--- config.mk ---
export PLATFORM = ihp-sg13g2
export DESIGN_NAME = cpht_choice_table_flat
export DESIGN_NICKNAME = d
export VERILOG_FILES = /design/src/rtl/cpht_choice_table_if.sv /design/src/rtl/cpht_choice_table.sv /design/src/flat_wrapper.sv
export SDC_FILE = /design/constraint.sdc
export NUM_CORES = 1
export LEC_CHECK = 0
export BUFFER_PORTS_ARGS = -buffer_cell sg13g2_buf_2
export CORE_ASPECT_RATIO = 0.8
export CORE_MARGIN = 17
export CORE_UTILIZATION = 40
export DETAILED_ROUTE_END_ITERATION = 12
export SYNTH_ARGS = -nofsm -noshare
export SYNTH_HDL_FRONTEND = slang
export SYNTH_SLANG_ARGS = --single-unit
--- constraint.sdc ---
create_clock -name clk -period 2.55 [get_ports clk]
set_input_delay 0.51 -clock clk [delete_from_list [all_inputs] [get_ports clk]]
set_output_delay 0.51 -clock clk [all_outputs]
set_load 0.02 [all_outputs]
--- src/rtl/cpht_choice_table_if.sv ---
// Lookup, prediction and update signals of the tournament choice table.
// master = fetch/resolution side, slave = the table itself.
interface cpht_choice_table_if #(
  parameter int IDX_W = 6
);
  logic             lookup_valid;
  logic [IDX_W-1:0] lookup_idx;
  logic             p1_pred;
  logic             p2_pred;
  logic             pred_valid;
  logic             pred_taken;
  logic             pred_sel;
  logic [1:0]       pred_state;
  logic             upd_valid;
  logic [IDX_W-1:0] upd_idx;
  logic             upd_p1_res;
  logic             upd_p2_res;
  logic             init_busy;

  modport master (
    output lookup_valid, lookup_idx, p1_pred, p2_pred,
    output upd_valid, upd_idx, upd_p1_res, upd_p2_res,
    input  pred_valid, pred_taken, pred_sel, pred_state, init_busy
  );

  modport slave (
    input  lookup_valid, lookup_idx, p1_pred, p2_pred,
    input  upd_valid, upd_idx, upd_p1_res, upd_p2_res,
    output pred_valid, pred_taken, pred_sel, pred_state, init_busy
  );
endinterface

--- src/rtl/cpht_choice_table.sv ---
// Choice pattern history table: 2^IDX_W 2-bit counters selecting P1 vs P2,
// cleared by a post-reset sweep, read with 1-cycle latency and trained by RMW.
module cpht_choice_table #(
  parameter int IDX_W = 6
) (
  input  logic                 clk,
  input  logic                 resetn,
  cpht_choice_table_if.slave   bus
);
  localparam int DEPTH = 1 << IDX_W;

  typedef enum logic {
    ST_INIT,
    ST_RUN
  } state_t;

  state_t           state_q, state_d;
  logic [IDX_W-1:0] ptr_q, ptr_d;
  logic [1:0]       tbl [DEPTH];

  logic             do_upd;
  logic             do_look;
  logic [1:0]       upd_new;
  logic [1:0]       look_val;

  logic             pred_valid_q;
  logic             pred_taken_q;
  logic             pred_sel_q;
  logic [1:0]       pred_state_q;

  // Saturating move toward P1 (00) or P2 (11) when exactly one predictor was right.
  function automatic logic [1:0] train(input logic [1:0] s, input logic p1_ok, input logic p2_ok);
    logic [1:0] r;
    r = s;
    unique case ({p1_ok, p2_ok})
      2'b10:   r = (s == 2'b00) ? 2'b00 : s - 2'b01;
      2'b01:   r = (s == 2'b11) ? 2'b11 : s + 2'b01;
      default: r = s;
    endcase
    return r;
  endfunction

  // NOTE: every always_comb output gets a default first so no path can infer a latch.
  always_comb begin
    state_d = state_q;
    ptr_d   = ptr_q;
    if (state_q == ST_INIT) begin
      ptr_d = ptr_q + 1'b1;
      if (ptr_q == '1) state_d = ST_RUN;
    end
  end

  assign do_upd   = (state_q == ST_RUN) && bus.upd_valid;
  assign do_look  = (state_q == ST_RUN) && bus.lookup_valid;
  assign upd_new  = train(tbl[bus.upd_idx], bus.upd_p1_res, bus.upd_p2_res);
  // A same-index update in this cycle is forwarded so the lookup sees the trained value.
  assign look_val = (do_upd && (bus.upd_idx == bus.lookup_idx)) ? upd_new : tbl[bus.lookup_idx];

  // NOTE: sequential state uses non-blocking assignments so all registers update together.
  always_ff @(posedge clk) begin
    if (!resetn) begin
      state_q <= ST_INIT;
      ptr_q   <= '0;
    end else begin
      state_q <= state_d;
      ptr_q   <= ptr_d;
    end
  end

  // NOTE: the array has no reset branch; the sweep clears it, keeping it a plain RAM.
  always_ff @(posedge clk) begin
    if (resetn) begin
      if (state_q == ST_INIT)  tbl[ptr_q]       <= 2'b00;
      else if (do_upd)         tbl[bus.upd_idx] <= upd_new;
    end
  end

  always_ff @(posedge clk) begin
    if (!resetn) begin
      pred_valid_q <= 1'b0;
      pred_taken_q <= 1'b0;
      pred_sel_q   <= 1'b0;
      pred_state_q <= 2'b00;
    end else begin
      pred_valid_q <= do_look;
      if (do_look) begin
        pred_state_q <= look_val;
        pred_sel_q   <= look_val[1];
        pred_taken_q <= look_val[1] ? bus.p2_pred : bus.p1_pred;
      end
    end
  end

  assign bus.pred_valid = pred_valid_q;
  assign bus.pred_taken = pred_taken_q;
  assign bus.pred_sel   = pred_sel_q;
  assign bus.pred_state = pred_state_q;
  assign bus.init_busy  = (state_q == ST_INIT);
endmodule

--- src/flat_wrapper.sv ---
// flat-port wrapper written by rule: the top's interface ports become plain ports
module cpht_choice_table_flat 
#(
  parameter int IDX_W = 6
)
  (clk, resetn, bus_lookup_valid, bus_lookup_idx, bus_p1_pred, bus_p2_pred, bus_upd_valid, bus_upd_idx, bus_upd_p1_res, bus_upd_p2_res, bus_pred_valid, bus_pred_taken, bus_pred_sel, bus_pred_state, bus_init_busy);
  cpht_choice_table_if #(.IDX_W(IDX_W)) bus_i ();
  input  logic clk;
  input  logic resetn;
  input wire logic [$bits(bus_i.lookup_valid)-1:0] bus_lookup_valid;
  input wire logic [$bits(bus_i.lookup_idx)-1:0] bus_lookup_idx;
  input wire logic [$bits(bus_i.p1_pred)-1:0] bus_p1_pred;
  input wire logic [$bits(bus_i.p2_pred)-1:0] bus_p2_pred;
  input wire logic [$bits(bus_i.upd_valid)-1:0] bus_upd_valid;
  input wire logic [$bits(bus_i.upd_idx)-1:0] bus_upd_idx;
  input wire logic [$bits(bus_i.upd_p1_res)-1:0] bus_upd_p1_res;
  input wire logic [$bits(bus_i.upd_p2_res)-1:0] bus_upd_p2_res;
  output wire logic [$bits(bus_i.pred_valid)-1:0] bus_pred_valid;
  output wire logic [$bits(bus_i.pred_taken)-1:0] bus_pred_taken;
  output wire logic [$bits(bus_i.pred_sel)-1:0] bus_pred_sel;
  output wire logic [$bits(bus_i.pred_state)-1:0] bus_pred_state;
  output wire logic [$bits(bus_i.init_busy)-1:0] bus_init_busy;
  assign bus_i.lookup_valid = bus_lookup_valid;
  assign bus_i.lookup_idx = bus_lookup_idx;
  assign bus_i.p1_pred = bus_p1_pred;
  assign bus_i.p2_pred = bus_p2_pred;
  assign bus_i.upd_valid = bus_upd_valid;
  assign bus_i.upd_idx = bus_upd_idx;
  assign bus_i.upd_p1_res = bus_upd_p1_res;
  assign bus_i.upd_p2_res = bus_upd_p2_res;
  assign bus_pred_valid = bus_i.pred_valid;
  assign bus_pred_taken = bus_i.pred_taken;
  assign bus_pred_sel = bus_i.pred_sel;
  assign bus_pred_state = bus_i.pred_state;
  assign bus_init_busy = bus_i.init_busy;
  cpht_choice_table #(.IDX_W(IDX_W)) u_core (.clk(clk), .resetn(resetn), .bus(bus_i));
endmodule
--- ihp-sg13g2_excerpts/config.mk ---
# From ihp-sg13g2/config.mk (excerpt)
# The design's config.mk overrides what is set with ?=.
export DONT_USE_CELLS += \
sg13g2_lgcp_1 \
sg13g2_sighold \
sg13g2_slgcp_1 \
sg13g2_dfrbp_2
export IO_PLACER_V ?= Metal2
export IO_PLACER_H ?= Metal3
export CORE_MARGIN ?= 17.5
export PLACE_DENSITY ?= 0.65
export MIN_ROUTING_LAYER    ?= Metal2
export MAX_ROUTING_LAYER    ?= Metal5
--- ihp-sg13g2_excerpts/tech.lef ---
# From ihp-sg13g2/lef/sg13g2_tech.lef (excerpt)
LAYER Metal2
  TYPE ROUTING ;
  DIRECTION VERTICAL ;
  PITCH 0.48 ;
  WIDTH 0.20 ;
END Metal2
LAYER Metal3
  TYPE ROUTING ;
  DIRECTION HORIZONTAL ;
  PITCH 0.42 ;
  WIDTH 0.20 ;
END Metal3
LAYER Metal4
  TYPE ROUTING ;
  DIRECTION VERTICAL ;
  PITCH 0.48 ;
  WIDTH 0.20 ;
END Metal4
LAYER Metal5
  TYPE ROUTING ;
  DIRECTION HORIZONTAL ;
  PITCH 0.42 ;
  WIDTH 0.20 ;
END Metal5
# From ihp-sg13g2/lef/sg13g2_stdcell.lef (excerpt)
SITE CoreSite
  CLASS CORE ;
  SIZE 0.48 BY 3.78 ;
END CoreSite
--- ihp-sg13g2_excerpts/setRC.tcl ---
# From ihp-sg13g2/setRC.tcl (excerpt)
# Resistance in kohm and capacitance in pF, per um of wire. Final timing uses extracted values instead.
set_layer_rc -layer Metal2 -resistance 2.53519E-03 -capacitance 1.69121E-04
set_layer_rc -layer Metal3 -resistance 1.54329E-03 -capacitance 1.82832E-04
set_layer_rc -layer Metal4 -resistance 6.31424E-04 -capacitance 1.66454E-04
set_layer_rc -layer Metal5 -resistance 6.84051E-04 -capacitance 8.57431E-05
set_wire_rc -signal -resistance 2.07259E-03 -capacitance 1.73072E-04
set_wire_rc -clock -resistance 2.48603E-03 -capacitance 1.44812E-04
--- ihp-sg13g2_excerpts/cells.lib ---
/* Excerpt of the cell library that the flow read, with its values unchanged. It holds, for a
   selection of cell families, the type with the most instances after synthesis of the first run.
   Some cells of the worst setup path after layout of the first run are included. Some of that
   path's arcs have their delay table, in full. Where several tables fit an arc's edges, the slowest
   sets its delay; tables that set no delay on this path are left out. Other cells, attributes and
   tables are omitted. */
/* ihp-sg13g2/lib/sg13g2_stdcell_typ_1p20V_25C.lib */
library (sg13g2_stdcell_typ_1p20V_25C) {
  delay_model : table_lookup;
  capacitive_load_unit (1,pf);
  leakage_power_unit : "1pW";
  time_unit : "1ns";
  voltage_unit : "1V";
  nom_temperature : 25;
  nom_voltage : 1.2;
  operating_conditions (sg13g2_stdcell_typ_1p20V_25C) {
    process : 1;
    temperature : 25;
    voltage : 1.2;
  }
  lu_table_template (TIMING_DELAY_7x7ds1) {
    variable_1 : input_net_transition;
    variable_2 : total_output_net_capacitance;
  }
  cell (sg13g2_a221oi_1) {
    area : 14.5152;
    pin (Y) {
      direction : "output";
      function : "!((A1*A2)+(B1*B2)+C1)";
      timing () {
        related_pin : "A2";
        timing_sense : negative_unate;
        timing_type : combinational;
        when : "(A1 * B1 * !B2 * !C1)";
        cell_rise (TIMING_DELAY_7x7ds1) {
          index_1 ("0.0186, 0.0966, 0.174, 0.3294, 0.6408, 1.263, 2.5074");
          index_2 ("0.001, 0.0234, 0.039, 0.0648, 0.108, 0.18, 0.3");
          values ( \
            "0.118621, 0.318279, 0.455509, 0.682144, 1.06126, 1.69295, 2.74547", \
            "0.148888, 0.349803, 0.48724, 0.714417, 1.09371, 1.72585, 2.77782", \
            "0.16945, 0.373222, 0.510878, 0.738071, 1.11769, 1.74922, 2.80309", \
            "0.200227, 0.415539, 0.554807, 0.782205, 1.16219, 1.79458, 2.84683", \
            "0.241427, 0.486626, 0.633852, 0.867223, 1.24912, 1.88153, 2.93511", \
            "0.2868, 0.592015, 0.759565, 1.01333, 1.41199, 2.05194, 3.10514", \
            "0.339234, 0.742133, 0.949066, 1.24206, 1.68704, 2.36914, 3.44898" \
          );
        }
      }
    }
    pin (A1) {
      direction : "input";
      capacitance : 0.00296655;
      rise_capacitance : 0.00294125;
      fall_capacitance : 0.00299185;
    }
    pin (A2) {
      direction : "input";
      capacitance : 0.00300247;
      rise_capacitance : 0.00305076;
      fall_capacitance : 0.00295419;
    }
    pin (B1) {
      direction : "input";
      capacitance : 0.00292453;
      rise_capacitance : 0.00291621;
      fall_capacitance : 0.00293285;
    }
    pin (B2) {
      direction : "input";
      capacitance : 0.00302059;
      rise_capacitance : 0.00308525;
      fall_capacitance : 0.00295594;
    }
    pin (C1) {
      direction : "input";
      capacitance : 0.0028559;
      rise_capacitance : 0.00293337;
      fall_capacitance : 0.00277843;
    }
  }
  cell (sg13g2_dfrbpq_1) {
    area : 48.9888;
    cell_leakage_power : 510.516;
    pin (Q) {
      direction : "output";
      function : "IQ";
    }
    pin (CLK) {
      direction : "input";
      capacitance : 0.00276968;
      rise_capacitance : 0.00296935;
      fall_capacitance : 0.00253673;
    }
    pin (D) {
      direction : "input";
      capacitance : 0.00141962;
      rise_capacitance : 0.00140953;
      fall_capacitance : 0.00142972;
    }
    pin (RESET_B) {
      direction : "input";
      capacitance : 0.00508666;
      rise_capacitance : 0.00509659;
      fall_capacitance : 0.00507838;
    }
    ff (IQ,IQN) {
      clear : "RESET_B'";
      clocked_on : "CLK";
      next_state : "D";
    }
  }
  cell (sg13g2_mux2_1) {
    area : 18.144;
    cell_leakage_power : 246.339;
    pin (X) {
      direction : "output";
      function : "(!S*A0)+(S*A1)";
    }
    pin (A0) {
      direction : "input";
      capacitance : 0.00278055;
      rise_capacitance : 0.00282301;
      fall_capacitance : 0.00273808;
    }
    pin (A1) {
      direction : "input";
      capacitance : 0.00288461;
      rise_capacitance : 0.0029269;
      fall_capacitance : 0.00284232;
    }
    pin (S) {
      direction : "input";
      capacitance : 0.00505031;
      rise_capacitance : 0.00509659;
      fall_capacitance : 0.00500403;
    }
  }
  cell (sg13g2_nand2_1) {
    area : 7.2576;
    cell_leakage_power : 81.2456;
    pin (Y) {
      direction : "output";
      function : "!(A*B)";
    }
    pin (A) {
      direction : "input";
      capacitance : 0.00288593;
      rise_capacitance : 0.00292764;
      fall_capacitance : 0.00284422;
    }
    pin (B) {
      direction : "input";
      capacitance : 0.00297812;
      rise_capacitance : 0.00309603;
      fall_capacitance : 0.0028602;
    }
  }
  cell (sg13g2_o21ai_1) {
    area : 9.072;
    pin (Y) {
      direction : "output";
      function : "!((A1+A2)*B1)";
      timing () {
        related_pin : "A2";
        timing_sense : negative_unate;
        timing_type : combinational;
        cell_rise (TIMING_DELAY_7x7ds1) {
          index_1 ("0.0186, 0.0966, 0.174, 0.3294, 0.6408, 1.263, 2.5074");
          index_2 ("0.001, 0.0234, 0.039, 0.0648, 0.108, 0.18, 0.3");
          values ( \
            "0.0584838, 0.216364, 0.323736, 0.501108, 0.797254, 1.29094, 2.11355", \
            "0.0878974, 0.251992, 0.359716, 0.537206, 0.834034, 1.32767, 2.1505", \
            "0.108542, 0.286795, 0.394957, 0.572486, 0.869307, 1.3633, 2.186", \
            "0.138326, 0.351492, 0.466028, 0.646014, 0.942668, 1.43697, 2.25916", \
            "0.182284, 0.454787, 0.590403, 0.787454, 1.09313, 1.58775, 2.4096", \
            "0.246029, 0.602823, 0.773941, 1.01491, 1.36082, 1.8818, 2.7062", \
            "0.341258, 0.812032, 1.03885, 1.34698, 1.78162, 2.39048, 3.28783" \
          );
        }
      }
    }
    pin (A1) {
      direction : "input";
      capacitance : 0.00337155;
      rise_capacitance : 0.00346418;
      fall_capacitance : 0.00327892;
    }
    pin (A2) {
      direction : "input";
      capacitance : 0.0033406;
      rise_capacitance : 0.00352754;
      fall_capacitance : 0.00315366;
    }
    pin (B1) {
      direction : "input";
      capacitance : 0.00320963;
      rise_capacitance : 0.00329962;
      fall_capacitance : 0.00311964;
    }
  }
}
# [Word level (Yosys, flattened, before mapping)]
# Memories as Yosys holds them, arrays and structs flattened.
# Index checks and enable logic that the tools add are counted.
[classes] n_addsub=3 n_eq_ne=5 muxes=17 bitwise_logic=1 n_reduce_logical=5
[ops] cell="$mux W1" n=11
[ops] cell="$mux W2" n=4
[ops] cell="$add A6 B1 Y6 const B" n=1
[ops] cell="$eq A6 B6 Y1" n=1
[ops] cell="$eq A6 B6 Y1 const B" n=1
[ops] cell="$mux W6" n=1
[ops] cell="$eq A2 B2 Y1 const B" n=2
[ops] cell="$pmux W2 S2" n=1
[ops] cell="$logic_and A1 B1 Y1" n=3
[ops] cell="$add A2 B1 Y2 const B" n=1
[ops] cell="$eq A2 B1 Y1 const B" n=1
[ops] cell="$logic_not A2 Y1" n=1
[ops] cell="$reduce_or A2 Y1" n=1
[ops] cell="$sub A2 B1 Y2 const B" n=1
[ops] cell="$not A1 Y1" n=1
[totals] regBits=12 ram_bits=128 in_bits=20 output_inout_bits=6 word_cells=38 memories=1
[memory_table] name="u_core.tbl" words=64 width=2 rd=2 rd_ports_with_merged_regs=0 write_ports=1 line_no="cpht_choice_table.sv:19" rtl="logic [1:0] tbl [DEPTH];"

# [Depth between registers and ports, before layout]
# Gate-level depths: netlist of the first run.
[depth] depth_word=7 mapped_depth=12 depth_no_buf=8

# [Worst setup path before layout of the first run]
# Ideal clock, no wire load.
[synth_timing] path_kind="input -> register" start="in bus_upd_idx[3]" end="mem u_core.tbl[29][0]" setup_time_ns=0.118 arrival_ns=1.925 required_ns=2.432 slack_ns=0.508 stages=11 path_buffers=3 cell_sequence="buf_16 -> mux4_1 -> mux2_1 -> a221oi_1 -> and2_2 -> o21ai_1 -> nand2b_2 -> a221oi_1 -> buf_8 -> buf_16 -> mux2_1"
[synth_between] elab_chain_len=5 elab_cells_between_ends=10 classes_between="2 x add/sub; 1 x eq/ne; 5 x mux; 1 x reduce/logical; 1 x memory"
[synth_rtl] element="start: declaration" line_no="flat_wrapper.sv:15" rtl="input wire logic [$bits(bus_i.upd_idx)-1:0] bus_upd_idx;"
[synth_rtl] element="$mem_v2 Z64 W2"
[synth_rtl] element="$add A2 B1 Y2 (tied with other cells)" line_no="cpht_choice_table.sv:37" rtl="2'b01: r = (s == 2'b11) ? 2'b11 : s + 2'b01;"
[synth_rtl] element="$mux W2, on equally long branches" line_no="cpht_choice_table.sv:37, cpht_choice_table.sv:36"
[synth_rtl] element="$pmux W2 S2" line_no="cpht_choice_table.sv:35" rtl="unique case ({p1_ok, p2_ok})"
[synth_rtl] element="$mux W2 (no line)"
[synth_rtl] element="end: declaration" line_no="cpht_choice_table.sv:19"
# Several ways; a longest one is shown, not always the timed one.

# [Final worst setup path of the first run]
[layout_timing] start="in bus_upd_idx[1]" end="mem u_core.tbl[8][0]"
# Same word-level chain as after synthesis.

# [Use of the excerpt's cells after synthesis of the first run]
[synth_cell_usage] cell_type="dfrbpq_1" n=139 area_um2=6809.4
[synth_cell_usage] cell_type="mux2_1" n=135 area_um2=2449.4
[synth_cell_usage] cell_type="nand2_1" n=57 area_um2=413.7
[synth_cell_usage] cell_type="o21ai_1" n=14 area_um2=127.0
[synth_cell_usage] cell_type="a221oi_1" n=6 area_um2=87.1
[synth_cell_usage] cell_type="other types (35)" n=310 area_um2=5494.0
[synth_cell_usage] cell_type="total" n=661 area_um2=15380.6

# [Slew, load and delay along the final worst setup path of the first run]
# With extracted wires. A load is pins plus wire; the timer also models wire resistance, so a delay can differ from the table's value at that load.
[layout_launch] path_kind="input -> register" port_arrival_ns=0.5100
[layout_arcs] cell_type="buf_2" arc="A->X" edge_in_out="fall->fall" wire_delay_in_ns=0.0000 in_slew_ns=0.0001 load_pF=0.0616 cell_delay_ns=0.1290
[layout_arcs] cell_type="buf_8" arc="A->X" edge_in_out="fall->fall" wire_delay_in_ns=0.0025 in_slew_ns=0.1025 load_pF=0.0630 cell_delay_ns=0.1237
[layout_arcs] cell_type="buf_8" arc="A->X" edge_in_out="fall->fall" wire_delay_in_ns=0.0019 in_slew_ns=0.0401 load_pF=0.0426 cell_delay_ns=0.0878
[layout_arcs] cell_type="mux2_1" arc="S->X" edge_in_out="fall->rise" wire_delay_in_ns=0.0000 in_slew_ns=0.0309 load_pF=0.0056 cell_delay_ns=0.1351
[layout_arcs] cell_type="o21ai_1" arc="A2->Y" edge_in_out="rise->fall" wire_delay_in_ns=0.0000 in_slew_ns=0.0421 load_pF=0.0037 cell_delay_ns=0.0579
[layout_arcs] cell_type="nor3_1" arc="C->Y" edge_in_out="fall->rise" wire_delay_in_ns=0.0000 in_slew_ns=0.0510 load_pF=0.0158 cell_delay_ns=0.1996
[layout_arcs] cell_type="nor4_2" arc="A->Y" edge_in_out="rise->fall" wire_delay_in_ns=0.0002 in_slew_ns=0.2286 load_pF=0.0124 cell_delay_ns=0.1165
[layout_arcs] cell_type="o21ai_1" arc="A2->Y" edge_in_out="fall->rise" wire_delay_in_ns=0.0001 in_slew_ns=0.0771 load_pF=0.0084 cell_delay_ns=0.1338
[layout_arcs] cell_type="buf_1" arc="A->X" edge_in_out="rise->rise" wire_delay_in_ns=0.0000 in_slew_ns=0.1195 load_pF=0.0085 cell_delay_ns=0.1112
[layout_arcs] cell_type="o21ai_1" arc="B1->Y" edge_in_out="rise->fall" wire_delay_in_ns=0.0001 in_slew_ns=0.0459 load_pF=0.0079 cell_delay_ns=0.0691
[layout_arcs] cell_type="a221oi_1" arc="A2->Y" edge_in_out="fall->rise" wire_delay_in_ns=0.0001 in_slew_ns=0.0650 load_pF=0.0308 cell_delay_ns=0.4021
[layout_arcs] cell_type="buf_4" arc="A->X" edge_in_out="rise->rise" wire_delay_in_ns=0.0001 in_slew_ns=0.4344 load_pF=0.0419 cell_delay_ns=0.2457
[layout_arcs] cell_type="buf_4" arc="A->X" edge_in_out="rise->rise" wire_delay_in_ns=0.0018 in_slew_ns=0.0708 load_pF=0.0384 cell_delay_ns=0.1294
[layout_arcs] cell_type="mux2_1" arc="A0->X" edge_in_out="rise->rise" wire_delay_in_ns=0.0006 in_slew_ns=0.0544 load_pF=0.0042 cell_delay_ns=0.1038
[layout_capture] arrival_ns=2.5624 required_ns=2.8049 slack_ns=0.2425

==> results of run 1 <==
-- cells in the final DEF, fill, tap and decap left out, types with 16 or more instances in the layout --
| cell type | instances |
|---|---|
| dfrbpq_1 | 139 |
| tiehi | 139 |
| mux2_1 | 135 |
| mux4_1 | 71 |
| nand2_1 | 57 |
| nor2_1 | 54 |
| buf_8 | 46 |
| buf_2 | 45 |
| buf_1 | 38 |
| inv_1 | 21 |
| nand2b_1 | 18 |
| buf_16 | 16 |
-- kinds of logic (layout without fill, tap and decap cells) --
kind of cell           after synthesis  count (layout)
buffers and inverters               65             178
AND/OR/NAND/NOR                    200             200
AO/OA/AOI/OAI                       31              31
XOR/XNOR                            11              11
flip-flops                         139             139
multiplexers                       214             214
other                                1             139
-- stage by stage --
step	hold WS [ns]	TNS [ns]
finish	0.325	0
global route	0.337	0
floorplan	0.296	0
global placement	0.316	-0.700
detailed placement	0.322	-4.90
CTS	0.326	0
-- worst max path at each step --
stage	start	slack, ns	cells past startpoint	end
final	bus_upd_idx[1]	0.24	14	u_core.tbl[8][0]
after global placement	bus_upd_idx[1]	-0.03	14	u_core.tbl[54][1]
after global routing	bus_upd_idx[2]	0.15	14	u_core.tbl[12][0]
after detailed placement	bus_upd_idx[3]	-0.13	12	u_core.tbl[35][0]
after CTS	bus_upd_idx[2]	0.28	14	u_core.tbl[35][0]
after floorplan	bus_upd_idx[3]	0.51	11	u_core.tbl[29][0]
-- final cells by class --
cell class	instances	area [µm²]	area share
Inverter	11	61.7	0.00340
Timing Repair Buffer	107	1150	0.0635
Multi-Input combinational cell	456	7530	0.416
Clock inverter	11	59.9	0.00330
Clock buffer	49	1500	0.0830
Sequential cell	139	6810	0.376
Tie cell	139	1010	0.0556
-- power by group through the flow --
stage	sequential (mW)	combinational, mW	clock, mW
3_5_place_dp	2.99	0.321	0
2_1_floorplan	2.99	0.263	0
6_report	2.96	0.328	2.69
3_3_place_gp	2.99	0.320	0
5_1_grt	2.96	0.346	2.83
4_1_cts	2.96	0.322	2.70
-- critical path: cells and delay by family --
family	cells	cell delay (ns)
muxes	2	0.24
AOI/OAI and AO/OA	4	0.66
and+or+nand+nor	2	0.32
buffers and inverters	6	0.83
-- registers in the layout (all words and copies together) (netlist names) --
signal,count
u_core.ptr_q,6
u_core.bus.pred_valid,1
u_core.tbl,128
u_core.bus.pred_taken,1
u_core.bus.pred_state,2
u_core.state_q,1
-- layer usage --
layer,routed length (µm),GRT usage,part of all wire
Metal2,14000,0.163,0.45
Metal3,16500,0.150,0.53
Metal4,409,0,0.013
Metal5,0,0,0
-- cells in the mapped netlist (all sizes together), types with 6 or more instances --
cell / number / area (µm²)
a21oi: 7 / 63.5
a221oi: 6 / 87.1
and2: 9 / 83.5
and4: 6 / 90.7
buf: 54 / 969
dfrbpq: 139 / 6810
inv: 11 / 61.7
mux2: 143 / 2610
mux4: 71 / 2710
nand2: 57 / 414
nand2b: 19 / 178
nand4: 7 / 76.2
nor2: 56 / 414
nor2b: 16 / 152
nor3: 11 / 107
o21ai: 14 / 127
xnor2: 8 / 116
==> impl_results.md, run 1 <==
* Outcome: complete, but fails checks
* Failing checks: max-fanout violations
* Comb pwr share at 0.055
* Endpoints failing hold at 0
* CTS max path bufs at 3
* Worst slew margin at 0.827
* Peak VDD IR at 5530 µV
* Fin Clk Skew at 0.0118 ns
* Fill count at 2,025
* Rows at 45
* Sequential share of power at 0.496
* PwrDens at 330 nW/µm²
* Grt ovf at 0
* Via/cell ratio at 6.12
* Die width at 253 µm
* Worst hold path class: reg2reg
* Drt wl/cell at 33.9 µm
* Starting Density at 0.413
* Die Ht at 209 µm
* Pre-CTS setup slack at -0.134 ns
* Initial antenna violation count at 0
* Clk pwr share at 0.450
* Critical path fanouts, max at 8
* Hold Buf Count CTS at 0
* Crit-path max cell delay at 0.40 ns
* Tot Pwr at 5.98 mW
* Die Area at 53,000 µm²
* TritonCTS clock tree: built
* Final setup viols at 0
* Largest net degree at the start of global routing at 17
* Final Cycle Share at 0.905
* Layout Nets at 923
* Util after Layout at 0.487
* Final worst slack at 0.243 ns
* First-pass GRT wire length at 46,600 µm
* Area delta synth->final at 17.9%
* Kind of critical path: in2reg
* #FFs+latches synth at 139
* Avg Inst Size Synth at 23.3 µm²
* Routability cong. at 0.473
* CTS Buf Count at 49
* Largest family of logic cells by synthesized area: multiplexers
* N_taps at 0
* Compound-Gate Fraction of Synth Area at 0.0212
* Max Clock Freq at 433 MHz
* Syn Inst Count at 661
* Antenna Violating Nets Remaining at 0
* RR Startpoint: u_core.tbl[8][0]
* Slowest stage cell, crit path: a221oi_1
* Placed inst area at 16,600 µm²
* Fraction of synthesized area in multiplexers at 0.346
* Skew-Pair Late Insertion Delay at 0.38 ns
* Hold Crit Depth at 2
* Clock sinks at 139
* Most frequent CP cell: o21ai_1
* Clock-pin transition on the worst setup and hold timing paths at 0.02 ns
* First-pass iteration count of the detailed router at 4
* I/O pin total at 26
* Port Buffers at 25
* Yosys cell types at 40
* Non-filler cells, final at 912
* Final Instance Area at 18,100 µm²
* Fin crit period at 2.31 ns
* Max-cap violations at 0
* Crit path arrival time at 2.56 ns
* Pins over their slew limit at 0
* P_int at 5.01 mW
* Startpoint types: input pin
* Simple-gate share of the synthesized area at 0.113
* Clock H-tree levels at 5
* CTS root buf: buf_8
* Netlist Area Pre-Place at 15,400 µm²
* XOR/XNOR share of the synthesized area at 0.0104
* Register area share after synthesis at 0.443
* Ys flop type: dfrbpq_1
* Worst Reg-to-Reg Cells at 10
* Tot GR Track Use at 0.0783
* Share of cells above drive strength 1 at 0.151
* Max-fanout violation count at 1
* Via count at 5,584
* Final HPWL DP at 24,200 µm
* Antenna cells at 0
* Hold endpoint: u_core.ptr_q[0]
* DRT Wirelength at 31,000 µm
* Placed cell count at 852
* Crit. End Element: flop
* Vias in the first global route at 6,272
* Floorplan core area at 37,200 µm²
* DRC Markers at 0
* Worst slew pin tran at 0.434 ns
* Drt initial violations at 243
* Worst R2R End: u_core.tbl[8][0]
* Critical Path RT at 2.80 ns
* Post-CTS setup buffers at 0
* Synth warn at 1
* Switching power at 0.965 mW
* Resize count post-CTS at 0
* Sw Ratio at 0.161
* Leakage at 1320 nW
* R2R Setup Slk at 0.43 ns
* Hold Crit Start: u_core.ptr_q[0]
* Critical-path cell list: buf_2, buf_8, buf_8, mux2_1, o21ai_1, nor3_1, nor4_2, o21ai_1, buf_1, o21ai_1, a221oi_1, buf_4, buf_4, mux2_1
* Unrepaired setup endpoints after global routing: no
No activity file was read; power rests on OpenSTA's default activity.
==> run 2: changes to the inputs <==
REMOVE_ABC_BUFFERS = 1   (was unset)
==> impl_results.md, run 2 (synthesis results as in run 1) <==
* Critical path fanouts, max at 8
* Sequential share of power at 0.499
* Crit path arrival time at 2.43 ns
* Worst slew pin tran at 0.343 ns
* Via count at 5,622
* First-pass GRT wire length at 46,100 µm
* Pins over their slew limit at 0
* Drt initial violations at 235
* Clk pwr share at 0.447
* Final Cycle Share at 0.854
* Layout Nets at 915
* Util after Layout at 0.483
* CTS root buf: buf_8
* Skew-Pair Late Insertion Delay at 0.37 ns
* Starting Density at 0.413
* Routability cong. at 0.479
* DRT Wirelength at 30,300 µm
* Reg with most FFs: u_core.tbl
* Unrepaired setup endpoints after global routing: no
* Most frequent cells in the layout: 139 x dfrbpq_1, 139 x tiehi, 135 x mux2_1, 71 x mux4_1, 57 x nand2_1
* Max-cap violations at 0
* Die Ht at 209 µm
* Startpoint types: input pin
* Resize count post-CTS at 0
* Final HPWL DP at 24,000 µm
* Clock-pin transition on the worst setup and hold timing paths at 0.02 ns
* Crit. End Element: flop
* Outcome: complete, but fails checks
* Die width at 253 µm
* Max FFs per register at 128
* Area delta synth->final at 16.8%
* Drt wl/cell at 33.5 µm
* Largest net degree at the start of global routing at 17
* Fin Clk Skew at 0.0124 ns
* Rows at 45
* Placed inst area at 16,400 µm²
* Worst slew margin at 0.863
* Grt ovf at 0
* Peak VDD IR at 13,700 µV
* Final Instance Area at 18,000 µm²
* TritonCTS clock tree: built
* Final setup viols at 0
* Sw Ratio at 0.157
* Worst hold path class: reg2reg
* Hold Buf Count CTS at 0
* Antenna cells at 0
* Kind of critical path: in2reg
* Port Buffers at 25
* Leakage at 1320 nW
* Clock sinks at 139
* Share of cells above drive strength 1 at 0.132
* Fin crit period at 2.18 ns
* P_int at 5.01 mW
* Antenna Violating Nets Remaining at 0
* CTS Buf Count at 49
* Die Area at 53,000 µm²
* Tot GR Track Use at 0.0768
* Endpoints failing hold at 0
* Failing checks: max-fanout violations
* Clock H-tree levels at 5
* N_taps at 0
* Fill count at 2,065
* CTS max path bufs at 3
* First-pass iteration count of the detailed router at 5
* PwrDens at 331 nW/µm²
* Max Clock Freq at 459 MHz
* Floorplan core area at 37,200 µm²
* DRC Markers at 0
* Comb pwr share at 0.054
* Via/cell ratio at 6.22
* Initial antenna violation count at 0
* Max-fanout violation count at 1
* Post-CTS setup buffers at 0
* I/O pin total at 26
* Switching power at 0.933 mW
* Critical Path RT at 2.80 ns
* Vias in the first global route at 6,336
[run 2: cell count changes in the layout (fill, tap and decap cells not counted), sizes merged]
cell | before | now
buf | 156 | 148
[run 2: final timing paths]
kind | startpoint | end | slack, ns | cells past startpoint
max | bus_upd_idx[1] | u_core.tbl[23][0] | 0.37 | 13
min | u_core.bus.pred_state[1] | u_core.bus.pred_state[1] | 0.33 | 2
max reg2reg | u_core.tbl[9][0] | u_core.tbl[23][0] | 0.57 | 11
min reg2reg | u_core.bus.pred_state[1] | u_core.bus.pred_state[1] | 0.33 | 2
[run 2: area by class of cell]
| type | count | area, µm² | share of cell area |
|---|---|---|---|
| clock buffers | 49 | 1500 | 0.0837 |
| clock inverters | 11 | 59.9 | 0.00333 |
| inverters | 11 | 61.7 | 0.00343 |
| multi-input cells | 456 | 7530 | 0.419 |
| flip-flops and latches | 139 | 6810 | 0.379 |
| tie cells | 139 | 1010 | 0.0562 |
| repair buffers | 99 | 989 | 0.0550 |
[run 2: through the flow]
| step | total power [mW] | instances | hold WS [ns] | TNS (ns) | worst slack, ns |
|---|---|---|---|---|---|
| finish | 5.94 | 904 | 0.327 | 0 | 0.371 |
| global route | 6.10 | 904 | 0.336 | 0 | 0.268 |
| CTS | 5.95 | 904 | 0.317 | 0 | 0.398 |
| detailed placement | 3.30 | 844 | 0.320 | 0 | 0.0174 |
| global placement | 3.30 | 844 | 0.314 | 0 | 0.0176 |
| floorplan | 3.17 | 745 | 0.296 | -115.87 | -1.04 |
[run 2: per-layer routing]
metal	up-vias	GRT usage	wire [µm]
Metal1	2952	-	-
Metal2	2610	0.161	14100
Metal3	60	0.147	15900
Metal4	0	0	304
Metal5	-	0	0
[run 2: power groups by stage]
stage                     Clock, mW  Combinational [mW]  Sequential [mW]
after floorplan                   0               0.187             2.99
after global placement            0               0.313             2.99
after detailed placement          0               0.314             2.99
after CTS                      2.68               0.315             2.96
after global routing           2.79               0.339             2.96
final                          2.66               0.320             2.96
[run 2: worst max-delay path, cell delays in order]
cell and delay [ns]:
buf_2 0.17, buf_8 0.14, mux4_1 0.14, mux2_1 0.14
a221oi_1 0.25, and2_2 0.18, or3_2 0.11, o21ai_1 0.08
a221oi_1 0.20, buf_2 0.17, buf_8 0.10, buf_2 0.11
mux2_2 0.12
==> run 3: changes to the inputs <==
MAX_ROUTING_LAYER = Metal4   (was unset)
==> impl_results.md, run 3 (synthesis results as in run 1) <==
* Outcome: complete, but fails checks
* Failing checks: max-fanout violations
* Antenna Violating Nets Remaining at 0
* PwrDens at 331 nW/µm²
* Leakage at 1320 nW
* I/O pin total at 26
* Peak VDD IR at 13,700 µV
* Pins over their slew limit at 0
* Die Area at 53,000 µm²
* Starting Density at 0.413
* CTS max path bufs at 3
* Drt initial violations at 235
* Rows at 45
* Hold Buf Count CTS at 0
* Grt ovf at 0
* Register area at 6810 µm²
* DRT Wirelength at 30,300 µm
* Worst slew margin at 0.862
* First-pass GRT wire length at 46,200 µm
* Initial antenna violation count at 0
* Clock H-tree levels at 5
* Placed cell count at 844
* Via count at 5,620
* Pre-CTS setup slack at 0.0174 ns
* Floorplan core area at 37,200 µm²
* N_taps at 0
* Routability cong. at 0.598
* Die width at 253 µm
* Final HPWL DP at 24,000 µm
* Endpoints failing hold at 0
* Skew-Pair Late Insertion Delay at 0.37 ns
* Tot Pwr at 5.94 mW
* Worst hold path class: reg2reg
* Drt wl/cell at 33.5 µm
* Setup TNS at 0 ns
* Clock sinks at 139
* Startpoint types: input pin
* Non-filler cells, final at 904
* Most frequent cells in the layout: 139 x dfrbpq_1, 139 x tiehi, 135 x mux2_1, 71 x mux4_1, 57 x nand2_1
* Port Buffers at 25
* Die Ht at 209 µm
* Worst slew pin tran at 0.346 ns
* Critical path fanouts, max at 8
* Largest net degree at the start of global routing at 17
* Resize count post-CTS at 0
* Post-CTS setup buffers at 0
* CTS root buf: buf_8
* Unrepaired setup endpoints after global routing: no
* Clock-pin transition on the worst setup and hold timing paths at 0.02 ns
* Antenna cells at 0
* Kind of critical path: in2reg
* Layout Nets at 915
* Max-cap violations at 0
* Hold Crit Depth at 2
* Final worst slack at 0.379 ns
* First-pass iteration count of the detailed router at 4
* Critical Path RT at 2.80 ns
* Share of cells above drive strength 1 at 0.132
* Vias in the first global route at 6,358
* Crit. End Element: flop
* Max Clock Freq at 461 MHz
* Reg with most FFs: u_core.tbl
* CTS Buf Count at 49
* Fill count at 2,065
* TritonCTS clock tree: built
* Via/cell ratio at 6.22
* Fin crit period at 2.17 ns
* Multi-input logic area at 7530 µm²
* Fin Clk Skew at 0.0125 ns
* Crit path arrival time at 2.42 ns
* Max-fanout violation count at 1
* Area delta synth->final at 16.8%
* Max FFs per register at 128
* Final Cycle Share at 0.851
* DRC Markers at 0
* Tot GR Track Use at 0.107
* Final setup viols at 0
* Worst Reg-to-Reg Cells at 10
==> run 3: cell counts in the layout (fill, tap and decap cells not counted) <==
No cell type changed its count.
==> run 3: metal layers <==
metal,global-route usage,wire (µm)
Metal4,0,729
Metal2,0.162,13700
Metal5,-,0
Metal3,0.146,15900
==> run 3: stage by stage <==
step                hold slack [ns]  instance area, µm²  utilization
floorplan                     0.296               15400            -
detailed placement            0.320               16400        0.441
global route                  0.336               18000        0.483
global placement              0.314               16400        0.441
finish                        0.327               18000        0.483
CTS                           0.317               18000        0.483
==> run 3: power by group <==
part	internal (mW)	switching [mW]	total, mW
combinational	0.177	0.144	0.320
sequential	2.96	0.00414	2.97
clock	1.87	0.783	2.65
total	5.01	0.931	5.94
==> run 3: worst max-delay path: stages <==
cell and delay, ns:
buf_2 0.17, buf_8 0.14, mux4_1 0.14, mux2_1 0.14, a221oi_1 0.24, and2_2 0.18, or3_2 0.11, o21ai_1 0.08
a221oi_1 0.20, buf_1 0.16, buf_1 0.19, mux2_1 0.14
==> run 3: worst paths after layout <==
kind	to	startpoint	slack (ns)
max reg2reg	u_core.tbl[32][0]	u_core.tbl[9][0]	0.57
max	u_core.tbl[32][0]	bus_upd_idx[1]	0.38
min reg2reg	u_core.bus.pred_state[1]	u_core.bus.pred_state[1]	0.33
min	u_core.bus.pred_state[1]	u_core.bus.pred_state[1]	0.33
==> run 3: final cells by class <==
| cell class | count | share of cell area |
|---|---|---|
| inverters | 11 | 0.00343 |
| flip-flops and latches | 139 | 0.379 |
| tie cells | 139 | 0.0562 |
| clock buffers | 49 | 0.0837 |
| clock inverters | 11 | 0.00333 |
| multi-input cells | 456 | 0.419 |
| repair buffers | 99 | 0.0550 |
